### config.mk
export PLATFORM = ihp-sg13g2
export DESIGN_NAME = load_store_unit
export DESIGN_NICKNAME = d
export VERILOG_FILES = /design/src/rtl/load_store_unit.sv
export SDC_FILE = /design/constraint.sdc
export NUM_CORES = 1
export LEC_CHECK = 0
export CORE_MARGIN = 20
export CORE_UTILIZATION = 33
export DETAILED_ROUTE_END_ITERATION = 8
export DONT_BUFFER_PORTS = 1
export HOLD_SLACK_MARGIN = 0.1
export PLACE_DENSITY = 0.51
export SKIP_CTS_REPAIR_TIMING = 1
export SYNTH_ARGS = -nofsm -noshare
export SYNTH_HDL_FRONTEND = slang
export SYNTH_SLANG_ARGS = --single-unit
### constraint.sdc
create_clock -name clk_i -period 2.2 [get_ports clk_i]
set_clock_uncertainty 0.15 [all_clocks]
set_input_delay 0.44 -clock clk_i [delete_from_list [all_inputs] [get_ports clk_i]]
set_output_delay 0.44 -clock clk_i [all_outputs]
set_load 0.02 [all_outputs]
### src/rtl/load_store_unit.sv
// Load/store unit: runs one req/ack data-memory access per start, with
// lane steering for stores, load extraction/extension, and fault flags.
module load_store_unit #(
    parameter int unsigned ACK_TIMEOUT = 255
) (
    input  logic        clk_i,
    input  logic        rst_i,
    input  logic        start_i,
    input  logic        is_store_i,
    input  logic [2:0]  funct3_i,
    input  logic [31:0] addr_i,
    input  logic [31:0] wdata_i,
    output logic        busy_o,
    output logic        done_o,
    output logic [31:0] result_o,
    output logic        misaligned_o,
    output logic        illegal_o,
    output logic        bus_err_o,
    output logic        mem_req_o,
    output logic        mem_we_o,
    output logic [31:0] mem_addr_o,
    output logic [3:0]  mem_be_o,
    output logic [31:0] mem_wdata_o,
    input  logic        mem_ack_i,
    input  logic [31:0] mem_rdata_i
);

    localparam int unsigned CNT_W = $clog2(ACK_TIMEOUT + 1);

    typedef enum logic [1:0] {
        S_IDLE,
        S_REQ,
        S_DONE
    } state_t;

    state_t            state_q, state_d;
    logic [CNT_W-1:0]  cnt_q, cnt_d;
    logic [1:0]        addr_lo_q, addr_lo_d;
    logic [2:0]        funct3_q, funct3_d;
    logic              is_store_q, is_store_d;

    logic              busy_q, busy_d;
    logic              done_q, done_d;
    logic [31:0]       result_q, result_d;
    logic              mis_q, mis_d;
    logic              ill_q, ill_d;
    logic              berr_q, berr_d;
    logic              mem_req_q, mem_req_d;
    logic              mem_we_q, mem_we_d;
    logic [31:0]       mem_addr_q, mem_addr_d;
    logic [3:0]        mem_be_q, mem_be_d;
    logic [31:0]       mem_wdata_q, mem_wdata_d;

    logic              illegal_c;
    logic              misaligned_c;
    logic [3:0]        st_be_c;
    logic [31:0]       st_wdata_c;
    logic [31:0]       rd_shift_c;
    logic [31:0]       ld_value_c;
    logic [CNT_W-1:0]  cnt_inc_c;

    // Decode legality, alignment and store lanes from the incoming request
    always_comb begin
        illegal_c    = 1'b1;
        misaligned_c = 1'b0;
        st_be_c      = 4'b0000;
        st_wdata_c   = 32'h0;
        if (is_store_i) begin
            illegal_c = !(funct3_i inside {3'b000, 3'b001, 3'b010});
        end else begin
            illegal_c = !(funct3_i inside {3'b000, 3'b001, 3'b010, 3'b100, 3'b101});
        end
        // Illegal codes take precedence, so alignment is only judged for legal ones
        if (!illegal_c) begin
            misaligned_c = ((funct3_i[1:0] == 2'b01) && addr_i[0]) ||
                           ((funct3_i[1:0] == 2'b10) && (addr_i[1:0] != 2'b00));
        end
        case (funct3_i[1:0])
            2'b00: begin
                st_be_c    = 4'(4'b0001 << addr_i[1:0]);
                st_wdata_c = {4{wdata_i[7:0]}};
            end
            2'b01: begin
                st_be_c    = 4'(4'b0011 << addr_i[1:0]);
                st_wdata_c = {2{wdata_i[15:0]}};
            end
            default: begin
                st_be_c    = 4'b1111;
                st_wdata_c = wdata_i;
            end
        endcase
    end

    // Extract and extend the addressed byte/halfword from the read data
    always_comb begin
        rd_shift_c = mem_rdata_i >> {addr_lo_q, 3'b000};
        case (funct3_q)
            3'b000:  ld_value_c = {{24{rd_shift_c[7]}}, rd_shift_c[7:0]};
            3'b001:  ld_value_c = {{16{rd_shift_c[15]}}, rd_shift_c[15:0]};
            3'b010:  ld_value_c = rd_shift_c;
            3'b100:  ld_value_c = {24'h0, rd_shift_c[7:0]};
            3'b101:  ld_value_c = {16'h0, rd_shift_c[15:0]};
            default: ld_value_c = 32'h0;
        endcase
    end

    assign cnt_inc_c = CNT_W'(cnt_q + CNT_W'(1));

    // Next-state and registered-output logic
    always_comb begin
        state_d     = state_q;
        cnt_d       = cnt_q;
        addr_lo_d   = addr_lo_q;
        funct3_d    = funct3_q;
        is_store_d  = is_store_q;
        busy_d      = 1'b0;
        done_d      = 1'b0;
        result_d    = 32'h0;
        mis_d       = 1'b0;
        ill_d       = 1'b0;
        berr_d      = 1'b0;
        mem_req_d   = mem_req_q;
        mem_we_d    = mem_we_q;
        mem_addr_d  = mem_addr_q;
        mem_be_d    = mem_be_q;
        mem_wdata_d = mem_wdata_q;

        case (state_q)
            S_IDLE: begin
                if (start_i) begin
                    addr_lo_d  = addr_i[1:0];
                    funct3_d   = funct3_i;
                    is_store_d = is_store_i;
                    busy_d     = 1'b1;
                    if (illegal_c || misaligned_c) begin
                        state_d = S_DONE;
                        done_d  = 1'b1;
                        ill_d   = illegal_c;
                        mis_d   = misaligned_c;
                    end else begin
                        state_d     = S_REQ;
                        cnt_d       = '0;
                        mem_req_d   = 1'b1;
                        mem_we_d    = is_store_i;
                        mem_addr_d  = {addr_i[31:2], 2'b00};
                        mem_be_d    = is_store_i ? st_be_c : 4'b1111;
                        mem_wdata_d = is_store_i ? st_wdata_c : 32'h0;
                    end
                end
            end
            S_REQ: begin
                busy_d = 1'b1;
                if (mem_ack_i) begin
                    state_d  = S_DONE;
                    done_d   = 1'b1;
                    result_d = is_store_q ? 32'h0 : ld_value_c;
                end else begin
                    cnt_d = cnt_inc_c;
                    if (cnt_inc_c == CNT_W'(ACK_TIMEOUT)) begin
                        state_d = S_DONE;
                        done_d  = 1'b1;
                        berr_d  = 1'b1;
                    end
                end
                if (mem_ack_i || (cnt_inc_c == CNT_W'(ACK_TIMEOUT))) begin
                    mem_req_d   = 1'b0;
                    mem_we_d    = 1'b0;
                    mem_addr_d  = 32'h0;
                    mem_be_d    = 4'b0000;
                    mem_wdata_d = 32'h0;
                end
            end
            S_DONE: begin
                state_d = S_IDLE;
            end
            default: begin
                state_d = S_IDLE;
            end
        endcase
    end

    // State and output registers with synchronous reset
    always_ff @(posedge clk_i) begin
        if (rst_i) begin
            state_q     <= S_IDLE;
            cnt_q       <= '0;
            addr_lo_q   <= 2'b00;
            funct3_q    <= 3'b000;
            is_store_q  <= 1'b0;
            busy_q      <= 1'b0;
            done_q      <= 1'b0;
            result_q    <= 32'h0;
            mis_q       <= 1'b0;
            ill_q       <= 1'b0;
            berr_q      <= 1'b0;
            mem_req_q   <= 1'b0;
            mem_we_q    <= 1'b0;
            mem_addr_q  <= 32'h0;
            mem_be_q    <= 4'b0000;
            mem_wdata_q <= 32'h0;
        end else begin
            state_q     <= state_d;
            cnt_q       <= cnt_d;
            addr_lo_q   <= addr_lo_d;
            funct3_q    <= funct3_d;
            is_store_q  <= is_store_d;
            busy_q      <= busy_d;
            done_q      <= done_d;
            result_q    <= result_d;
            mis_q       <= mis_d;
            ill_q       <= ill_d;
            berr_q      <= berr_d;
            mem_req_q   <= mem_req_d;
            mem_we_q    <= mem_we_d;
            mem_addr_q  <= mem_addr_d;
            mem_be_q    <= mem_be_d;
            mem_wdata_q <= mem_wdata_d;
        end
    end

    assign busy_o       = busy_q;
    assign done_o       = done_q;
    assign result_o     = result_q;
    assign misaligned_o = mis_q;
    assign illegal_o    = ill_q;
    assign bus_err_o    = berr_q;
    assign mem_req_o    = mem_req_q;
    assign mem_we_o     = mem_we_q;
    assign mem_addr_o   = mem_addr_q;
    assign mem_be_o     = mem_be_q;
    assign mem_wdata_o  = mem_wdata_q;

endmodule

==> flow_summary.toml, run 1 <==
[grt]
grt_pass1_wl_um = 39840
grt_pass1_vias = 5160
grt_max_degree = 83
antenna_found_initial = 0
grt_overflow = 0
grt_usage = 0.06986

[critical_path]
critPathTopFamily = "compound AO/OA/AOI/OAI gates"
path_max_fanout = 8
crit_arrival_ns = 2.12
crit_type = "reg -> reg"
worst_ep_required_time_ns = 2.28
cp_slowest_cell = "a221oi_1"
critical_path.startpoint = "cnt_q[3]"
critPathBufInv = 2
worst_r2r_startpoint = "cnt_q[3]"
cp-end-kind = "flop"
slowest_delay_ns = 0.50
cp-start-kind = "flop"
cp_cell_sequence = "and4_2 > nand4_1 > a221oi_1 > buf_2 > buf_1 > o21ai_1"

[floorplanning]
core_area_sq_um = 33700
fp.dieH_um = 226.4
io_pins = 211
n_tap_cell = 0
rows = 48
floorplan.initialDensity = 0.3401
design.die.area_sq_um = 51250
fp.dieW_um = 226.4

[routing]
drc = 0
dr_wl_metal4_um = 971
firstDrtPassIters = 4
drt-metal2-wl_um = 15230
drtIter0Drc = 296
wirelength_um = 29110
post_drt_wl_per_cell_um = 33.04
ant_nets = 0
via_count = 5310
via_per_inst = 6.027
wl_metal3_um = 12910

[synthesis]
yosysUniqueCellTypes = 33
syn-instance-count = 655
synth_common_cells = "dfrbpq_1 (121), o21ai_1 (85), nand2b_1 (73)"
ys.flop_type = "dfrbpq_1"
netlist.area_leader.share = 0.5171
synth_seq_cells = 121
avgSynthCellArea_sq_um = 17.50
syn-cell-area_sq_um = 11460
yosysSeqAreaShare = 0.5171
synthTopCellsByArea = "dfrbpq_1 (52%), mux2_1 (9.2%), o21ai_1 (6.7%)"
synth_most_common_cell = "dfrbpq_1"
synth_area_leader_cell = "dfrbpq_1"
ys.warnings.count = 1

[power_and_ir_drop]
p_per_area_nw_per_um2 = 451.6
power.leakage_nw = 1284
vdd_drop_max_v = 0.008153

[timing]
rsz0062_at_grt = "false"
tns_ns = 0
fanout_violations = 3
tightest_slew_ns = 0.5068
fmax_ghz = 0.4911
slew_headroom = 0.7979
maxSlewViolCount = 0
finalSetupViolCount = 0
finalHoldViolCount = 0
period_minus_slack_ns = 2.036
final.period_utilization = 0.9256

[clock_network]
clock_path_buffers = 3
cts_tree = "done"
cts_buffers = 49
clk_pin_slew_worst_paths_ns = 0.02
cts_root_buf = "buf_8"
htreeDepth = 5
insertion_delay_ns = 0.37
numClockSinks = 121

[layout]
drive_above_1_share = 0.06470
n_antenna_cell = 0
fin_nets = 980
finalCoreUtilization = 0.4333
layout-area-overhead-vs-synth_pct = 27.40

[place]
port_buffers = 0
gp_congestion = 0.5767
dp.final_hpwl_um = 21580

[run_status]
status = "finished, violations left"
violations = "max-fanout violations"

[min_path]
hold_start = "rst_i"
hold_class = "in -> reg"

[job]
maxCapViolCount = 0
==> power breakdown <==
group / internal [mW] / switching, mW
logic: 0.213 / 0.222
registers: 3.07 / 0.0700
clock network: 2.16 / 0.862
total: 5.44 / 1.15
==> stage by stage <==
step	std cells	instance area (sq um)	setup slack [ns]	hold WS (ns)	power, mW
finish	881	14600	0.1637	0.02559	6.595
global route	881	14600	0.05588	0.1049	6.801
CTS	816	13540	0.1627	0.0006171	6.545
detailed placement	760	12000	0.1456	0.1391	3.507
global placement	760	12000	0.1682	0.1370	3.501
floorplan	776	12340	0.6062	0.1256	3.492
==> final timing paths <==
path	endpoint	slack (ns)	cells after the start
max	mem_wdata_o[22]	0.16	6
min	bus_err_o	0.03	1
max reg2reg	mem_wdata_o[22]	0.16	6
min reg2reg	is_store_q	0.15	2
==> routing by layer <==
layer / share of wire / vias to the layer above / GRT usage
Metal5: 0 / - / 0
Metal4: 0.033 / 0 / 0.002227
Metal3: 0.44 / 124 / 0.1140
Metal2: 0.52 / 2489 / 0.1693
Metal1: - / 2697 / -
==> layout by cell type, fill, tap and decap left out, types with 8 or more instances in the layout <==
cell type      synthesis  final
nor3_1                13     13
a22oi_1                8      8
nand4_1               33     33
nand2_1               38     38
nor2b_1               15     15
buf_16                 3     16
tiehi                  1    121
nor2_1                31     31
buf_8                  5     33
inv_1                  9     16
buf_1                 42     47
mux2_1                58     58
nand2b_1              73     73
dfrbpq_1             121    121
a21oi_1               30     30
dlygate4sd3_1          0     65
o21ai_1               85     85
nand3_1               43     43
==> final cells by class <==
cell class / instances / area [sq um]
tie cells: 123 / 892.7
clock inverters: 7 / 38.10
clock buffers: 49 / 1504
fillers: 2022 / 19100
repair buffers: 117 / 1453
multi-input cells: 455 / 4739
flip-flops and latches: 121 / 5928
inverters: 9 / 48.99
==> logic make-up (layout without fill, tap and decap cells) <==
family                    count (synthesis)  in the layout  share of synthesized area
AOI/OAI and AO/OA                       127            127                     0.1033
xor gates and xnor gates                  6              6                   0.007598
buffers and inverters                    77            182                    0.06822
DFF                                     121            121                     0.5171
muxes                                    59             59                    0.09513
other                                     2            123                   0.001266
and+or+nand+nor                         263            263                     0.2073
==> state kept, by name, summed over array words and instances (netlist names), 2 cells and up <==
name and count:
mem_wdata_o 32, state_q 2, cnt_q 8, result_o 32, addr_lo_q 2, funct3_q 3
mem_be_o 4, mem_addr_o 30
(Power assumes the default switching activity.)
==> run 2: changes to the inputs <==
Settings changed: CORE_ASPECT_RATIO set to 1.2.
==> run 2 against run 1 <==
The flow still finishes with violations (max-fanout violations). Via count grew 1.8%. Count of clock-buffer cells in the layout did not move. Critical path depth grew 2. Critical endpoint is now mem_addr_o[10]. Largest power group unchanged. Highest routed layer unchanged.
==> flow_summary.toml, run 2 (synthesis gave the netlist of run 1 again) <==
[run_status]
status = "finished, violations left"
violations = "max-fanout violations"

[timing]
fanout_violations = 2
maxSlewViolCount = 0
fin_ws_ns = 0.1521
finalSetupViolCount = 0
finalHoldViolCount = 0
rsz0062_at_grt = "false"
fmax_ghz = 0.4883
hold_slack_ns = 0.04537
tns_ns = 0
tightest_slew_ns = 0.5009
final.period_utilization = 0.9309
slew_headroom = 0.8002
period_minus_slack_ns = 2.048

[critical_path]
cp-start-kind = "flop"
critical_path.startpoint = "cnt_q[3]"
r2r_cells = 8
worst_r2r_startpoint = "cnt_q[3]"
path_max_fanout = 8
reg2reg_to = "mem_addr_o[10]"
reg2reg_slack_ns = 0.15
crit_arrival_ns = 2.14
cp-end-kind = "flop"
crit_end = "mem_addr_o[10]"
crit_type = "reg -> reg"
worst_ep_required_time_ns = 2.29

[layout]
mostFrequentLayoutCells = "dfrbpq_1 (121), tiehi (121), o21ai_1 (85), dlygate4sd3_1 (85), nand2b_1 (73)"
n_antenna_cell = 0
multi_input_area_sq_um = 4739
drive_above_1_share = 0.06416
seq_area_sq_um = 5928
fin_area_sq_um = 14950
finalCoreUtilization = 0.4391
fin_nets = 1003
layout-area-overhead-vs-synth_pct = 30.40
fillers = 2032

[clock_network]
clk_pin_slew_worst_paths_ns = 0.02
cts_tree = "done"
clock_path_buffers = 3
cts_root_buf = "buf_8"
htreeDepth = 5
numClockSinks = 121
insertion_delay_ns = 0.36
cts_buffers = 49

[grt]
antenna_found_initial = 1
grt_usage = 0.07170
grt_pass1_vias = 5094
grt_max_degree = 83
grt_pass1_wl_um = 40320
grt_overflow = 0

[power_and_ir_drop]
vdd_drop_max_v = 0.002853
power.leakage_nw = 1289
p_per_area_nw_per_um2 = 443.1

[place]
pre_cts_ws_ns = 0.3385
dp.final_hpwl_um = 21930
port_buffers = 0
gp_congestion = 0.6076
placed_cell_area_sq_um = 12020

[routing]
ant_nets = 0
via_per_inst = 5.977
topRoutingLayerUsed = "Metal4"
firstDrtPassIters = 4
via_count = 5403
dr_wl_metal4_um = 690
drtIter0Drc = 300
drt-metal2-wl_um = 15320
wl_metal3_um = 13850
wirelength_um = 29860
post_drt_wl_per_cell_um = 33.03
drc = 0

[floorplanning]
fp.dieW_um = 210.1
n_tap_cell = 0
fp.dieH_um = 244.2
core_area_sq_um = 34040
io_pins = 211
floorplan.initialDensity = 0.3367
rows = 53
design.die.area_sq_um = 51310

[job]
maxCapViolCount = 0

[min_path]
hold_class = "in -> reg"
run 2: worst max-delay path, stage by stage, from the launching register on:
cell	delay, ns
dfrbpq_1	0.21
and4_2	0.21
nand4_1	0.18
a221oi_1	0.21
buf_2	0.14
buf_2	0.13
buf_1	0.20
o21ai_1	0.11
dlygate4sd3_1	0.39
run 2: layer usage:
layer | vias to the layer above | GRT usage
Metal5 | - | 0
Metal4 | 0 | 0.0009664
Metal3 | 108 | 0.1201
Metal2 | 2549 | 0.1719
Metal1 | 2746 | -
run 2: worst min-delay path by stage:
stage | from | cells past startpoint | end
after global placement | is_store_q | 2 | is_store_q
final | rst_i | 1 | bus_err_o
after floorplan | is_store_q | 2 | is_store_q
after global routing | rst_i | 2 | mem_addr_o[24]
after detailed placement | is_store_q | 2 | is_store_q
after CTS | addr_i[2] | 2 | mem_addr_o[2]
run 2: final cells by class:
class / count / area share
clock inverters: 7 / 0.002549
tie cells: 123 / 0.05972
clock buffers: 49 / 0.1006
flip-flops and latches: 121 / 0.3965
multi-input cells: 455 / 0.3170
repair buffers: 140 / 0.1203
inverters: 9 / 0.003277
run 2: stage by stage:
| step | power (mW) | cells |
|---|---|---|
| 6_report | 6.624 | 904 |
| 3_3_place_gp | 3.508 | 762 |
| 5_1_grt | 6.822 | 904 |
| 3_5_place_dp | 3.513 | 763 |
| 4_1_cts | 6.567 | 819 |
| 2_1_floorplan | 3.492 | 776 |
run 2: power breakdown:
part           internal [mW]  switching [mW]  total (mW)
combinational          0.231           0.225       0.456
sequential              3.07          0.0693        3.14
clock                   2.16           0.871        3.03
==> run 3: changes to the inputs <==
Clock period 2.2 ns to 2.3 ns, I/O delays scaled along.
==> run 3 against run 2 <==
The run still ends with max-fanout violations unresolved. Register-to-register slack better by 0.03 ns. Global-route usage about the same. Flip-flop and latch count is the same. Critical endpoint is now mem_addr_o[16]. Highest routed layer is now Metal5.
==> flow_summary.toml, run 3 (synthesis gave the netlist of run 1 again) <==
[clock_network]
clock_path_buffers = 3
cts_buffers = 49
clk_pin_slew_worst_paths_ns = 0.02
cts_tree = "done"
htreeDepth = 5
cts_root_buf = "buf_8"
insertion_delay_ns = 0.36
numClockSinks = 121

[routing]
post_drt_wl_per_cell_um = 33.04
via_count = 5419
drt-metal2-wl_um = 15310
firstDrtPassIters = 4
drc = 0
drtIter0Drc = 303
wirelength_um = 29900
wl_metal3_um = 13720
dr_wl_metal4_um = 796
via_per_inst = 5.988
ant_nets = 0

[power_and_ir_drop]
p_sw_mw = 1.110
p_per_area_nw_per_um2 = 424.6
vdd_drop_max_v = 0.006110
clkPwrFrac = 0.458
p_comb_frac = 0.068
p_int_mw = 5.215
power.leakage_nw = 1293
p_sw_frac = 0.1755
seqPwrFrac = 0.474

[timing]
rsz0062_at_grt = "false"
fmax_ghz = 0.4717
hold_slack_ns = 0.08844
slew_headroom = 0.8096
tightest_slew_ns = 0.4774
fanout_violations = 3
maxSlewViolCount = 0
tns_ns = 0
finalSetupViolCount = 0
fin_ws_ns = 0.1799
final.period_utilization = 0.9218
finalHoldViolCount = 0
period_minus_slack_ns = 2.120

[layout]
mostFrequentLayoutCells = "dfrbpq_1 (121), tiehi (121), o21ai_1 (85)"
fin_cells = 905
finalCoreUtilization = 0.4376
seq_area_sq_um = 5928
fin_nets = 995
fillers = 2034
drive_above_1_share = 0.06138
layout-area-overhead-vs-synth_pct = 29.96
multi_input_area_sq_um = 4739

[floorplanning]
fp.dieW_um = 210.1
n_tap_cell = 0
rows = 53
io_pins = 211
core_area_sq_um = 34040
floorplan.initialDensity = 0.3367
design.die.area_sq_um = 51310
fp.dieH_um = 244.2

[grt]
grt_max_degree = 83
grt_pass1_wl_um = 40220
antenna_found_initial = 0
grt_pass1_vias = 5086
grt_usage = 0.07141
grt_overflow = 0

[place]
dp.final_hpwl_um = 21830
dpl.cell_count = 759
port_buffers = 0
pre_cts_ws_ns = 0.3627
gp_congestion = 0.6031

[critical_path]
path_max_fanout = 8
worst_ep_required_time_ns = 2.39
crit_path_frequent_cell = "buf_1"
cp_slowest_cell = "dlygate4sd3_1"
cp-end-kind = "flop"
crit_arrival_ns = 2.21
critPathTopFamily = "buffers and inverters"
cp-start-kind = "flop"
crit_type = "reg -> reg"
cp_cell_sequence = "and4_2 > nand4_1 > a221oi_1 > buf_1 > buf_1 > o21ai_1 > dlygate4sd3_1"
slowest_delay_ns = 0.40
critPathBufInv = 3

[run_status]
status = "finished, violations left"
violations = "max-fanout violations"

[job]
maxCapViolCount = 0

[min_path]
hold_class = "in -> reg"
-- run 3: changes by cell type in the layout (fill, tap and decap cells not counted), sizes merged --
cell and change:
buf -4, dlygate4sd3 -4, antennanp +9
-- run 3: path summary, 6_finish.rpt --
path	slack (ns)	endpoint	from	cells past startpoint
worst min register to register	0.15	is_store_q	is_store_q	2
worst max-delay path	0.18	mem_addr_o[16]	cnt_q[3]	7
worst max register to register	0.18	mem_addr_o[16]	cnt_q[3]	7
worst min-delay path	0.09	mem_wdata_o[17]	is_store_i	2
-- run 3: metal layers --
metal,GRT usage,vias to the layer above,part of all wire
Metal5,0,-,0.0025
Metal2,0.1740,2514,0.51
Metal1,-,2737,-
Metal4,0,8,0.027
Metal3,0.1183,160,0.46
-- run 3: power groups by stage --
stage                     sequential, mW  clock [mW]  combinational (mW)
after floorplan                     3.00           0               0.342
after global placement              3.02           0               0.328
after detailed placement            3.02           0               0.332
after CTS                           3.00        2.93               0.333
after global routing                3.00        3.05               0.470
final                               3.00        2.90               0.430
-- run 3: worst reg2reg max path, stage by stage (launching register included) --
cell           delay, ns
dfrbpq_1            0.21
and4_2              0.21
nand4_1             0.18
a221oi_1            0.31
buf_1               0.20
buf_1               0.23
o21ai_1             0.12
dlygate4sd3_1       0.40
-- run 3: cell type report --
class	instances	area share
timing repair buffer	132	0.1140
clock inverter	7	0.002558
antenna	9	0.003288
clock buffer	49	0.1010
multi-input combinational	455	0.3181
tie	123	0.05992
inverter	9	0.003288
sequential	121	0.3979
-- run 3: through the flow --
stage               cell area (sq um)  total power [mW]
floorplan                       12340             3.340
global placement                11980             3.351
detailed placement              11980             3.355
CTS                             13530             6.269
global route                    14850             6.522
finish                          14900             6.326
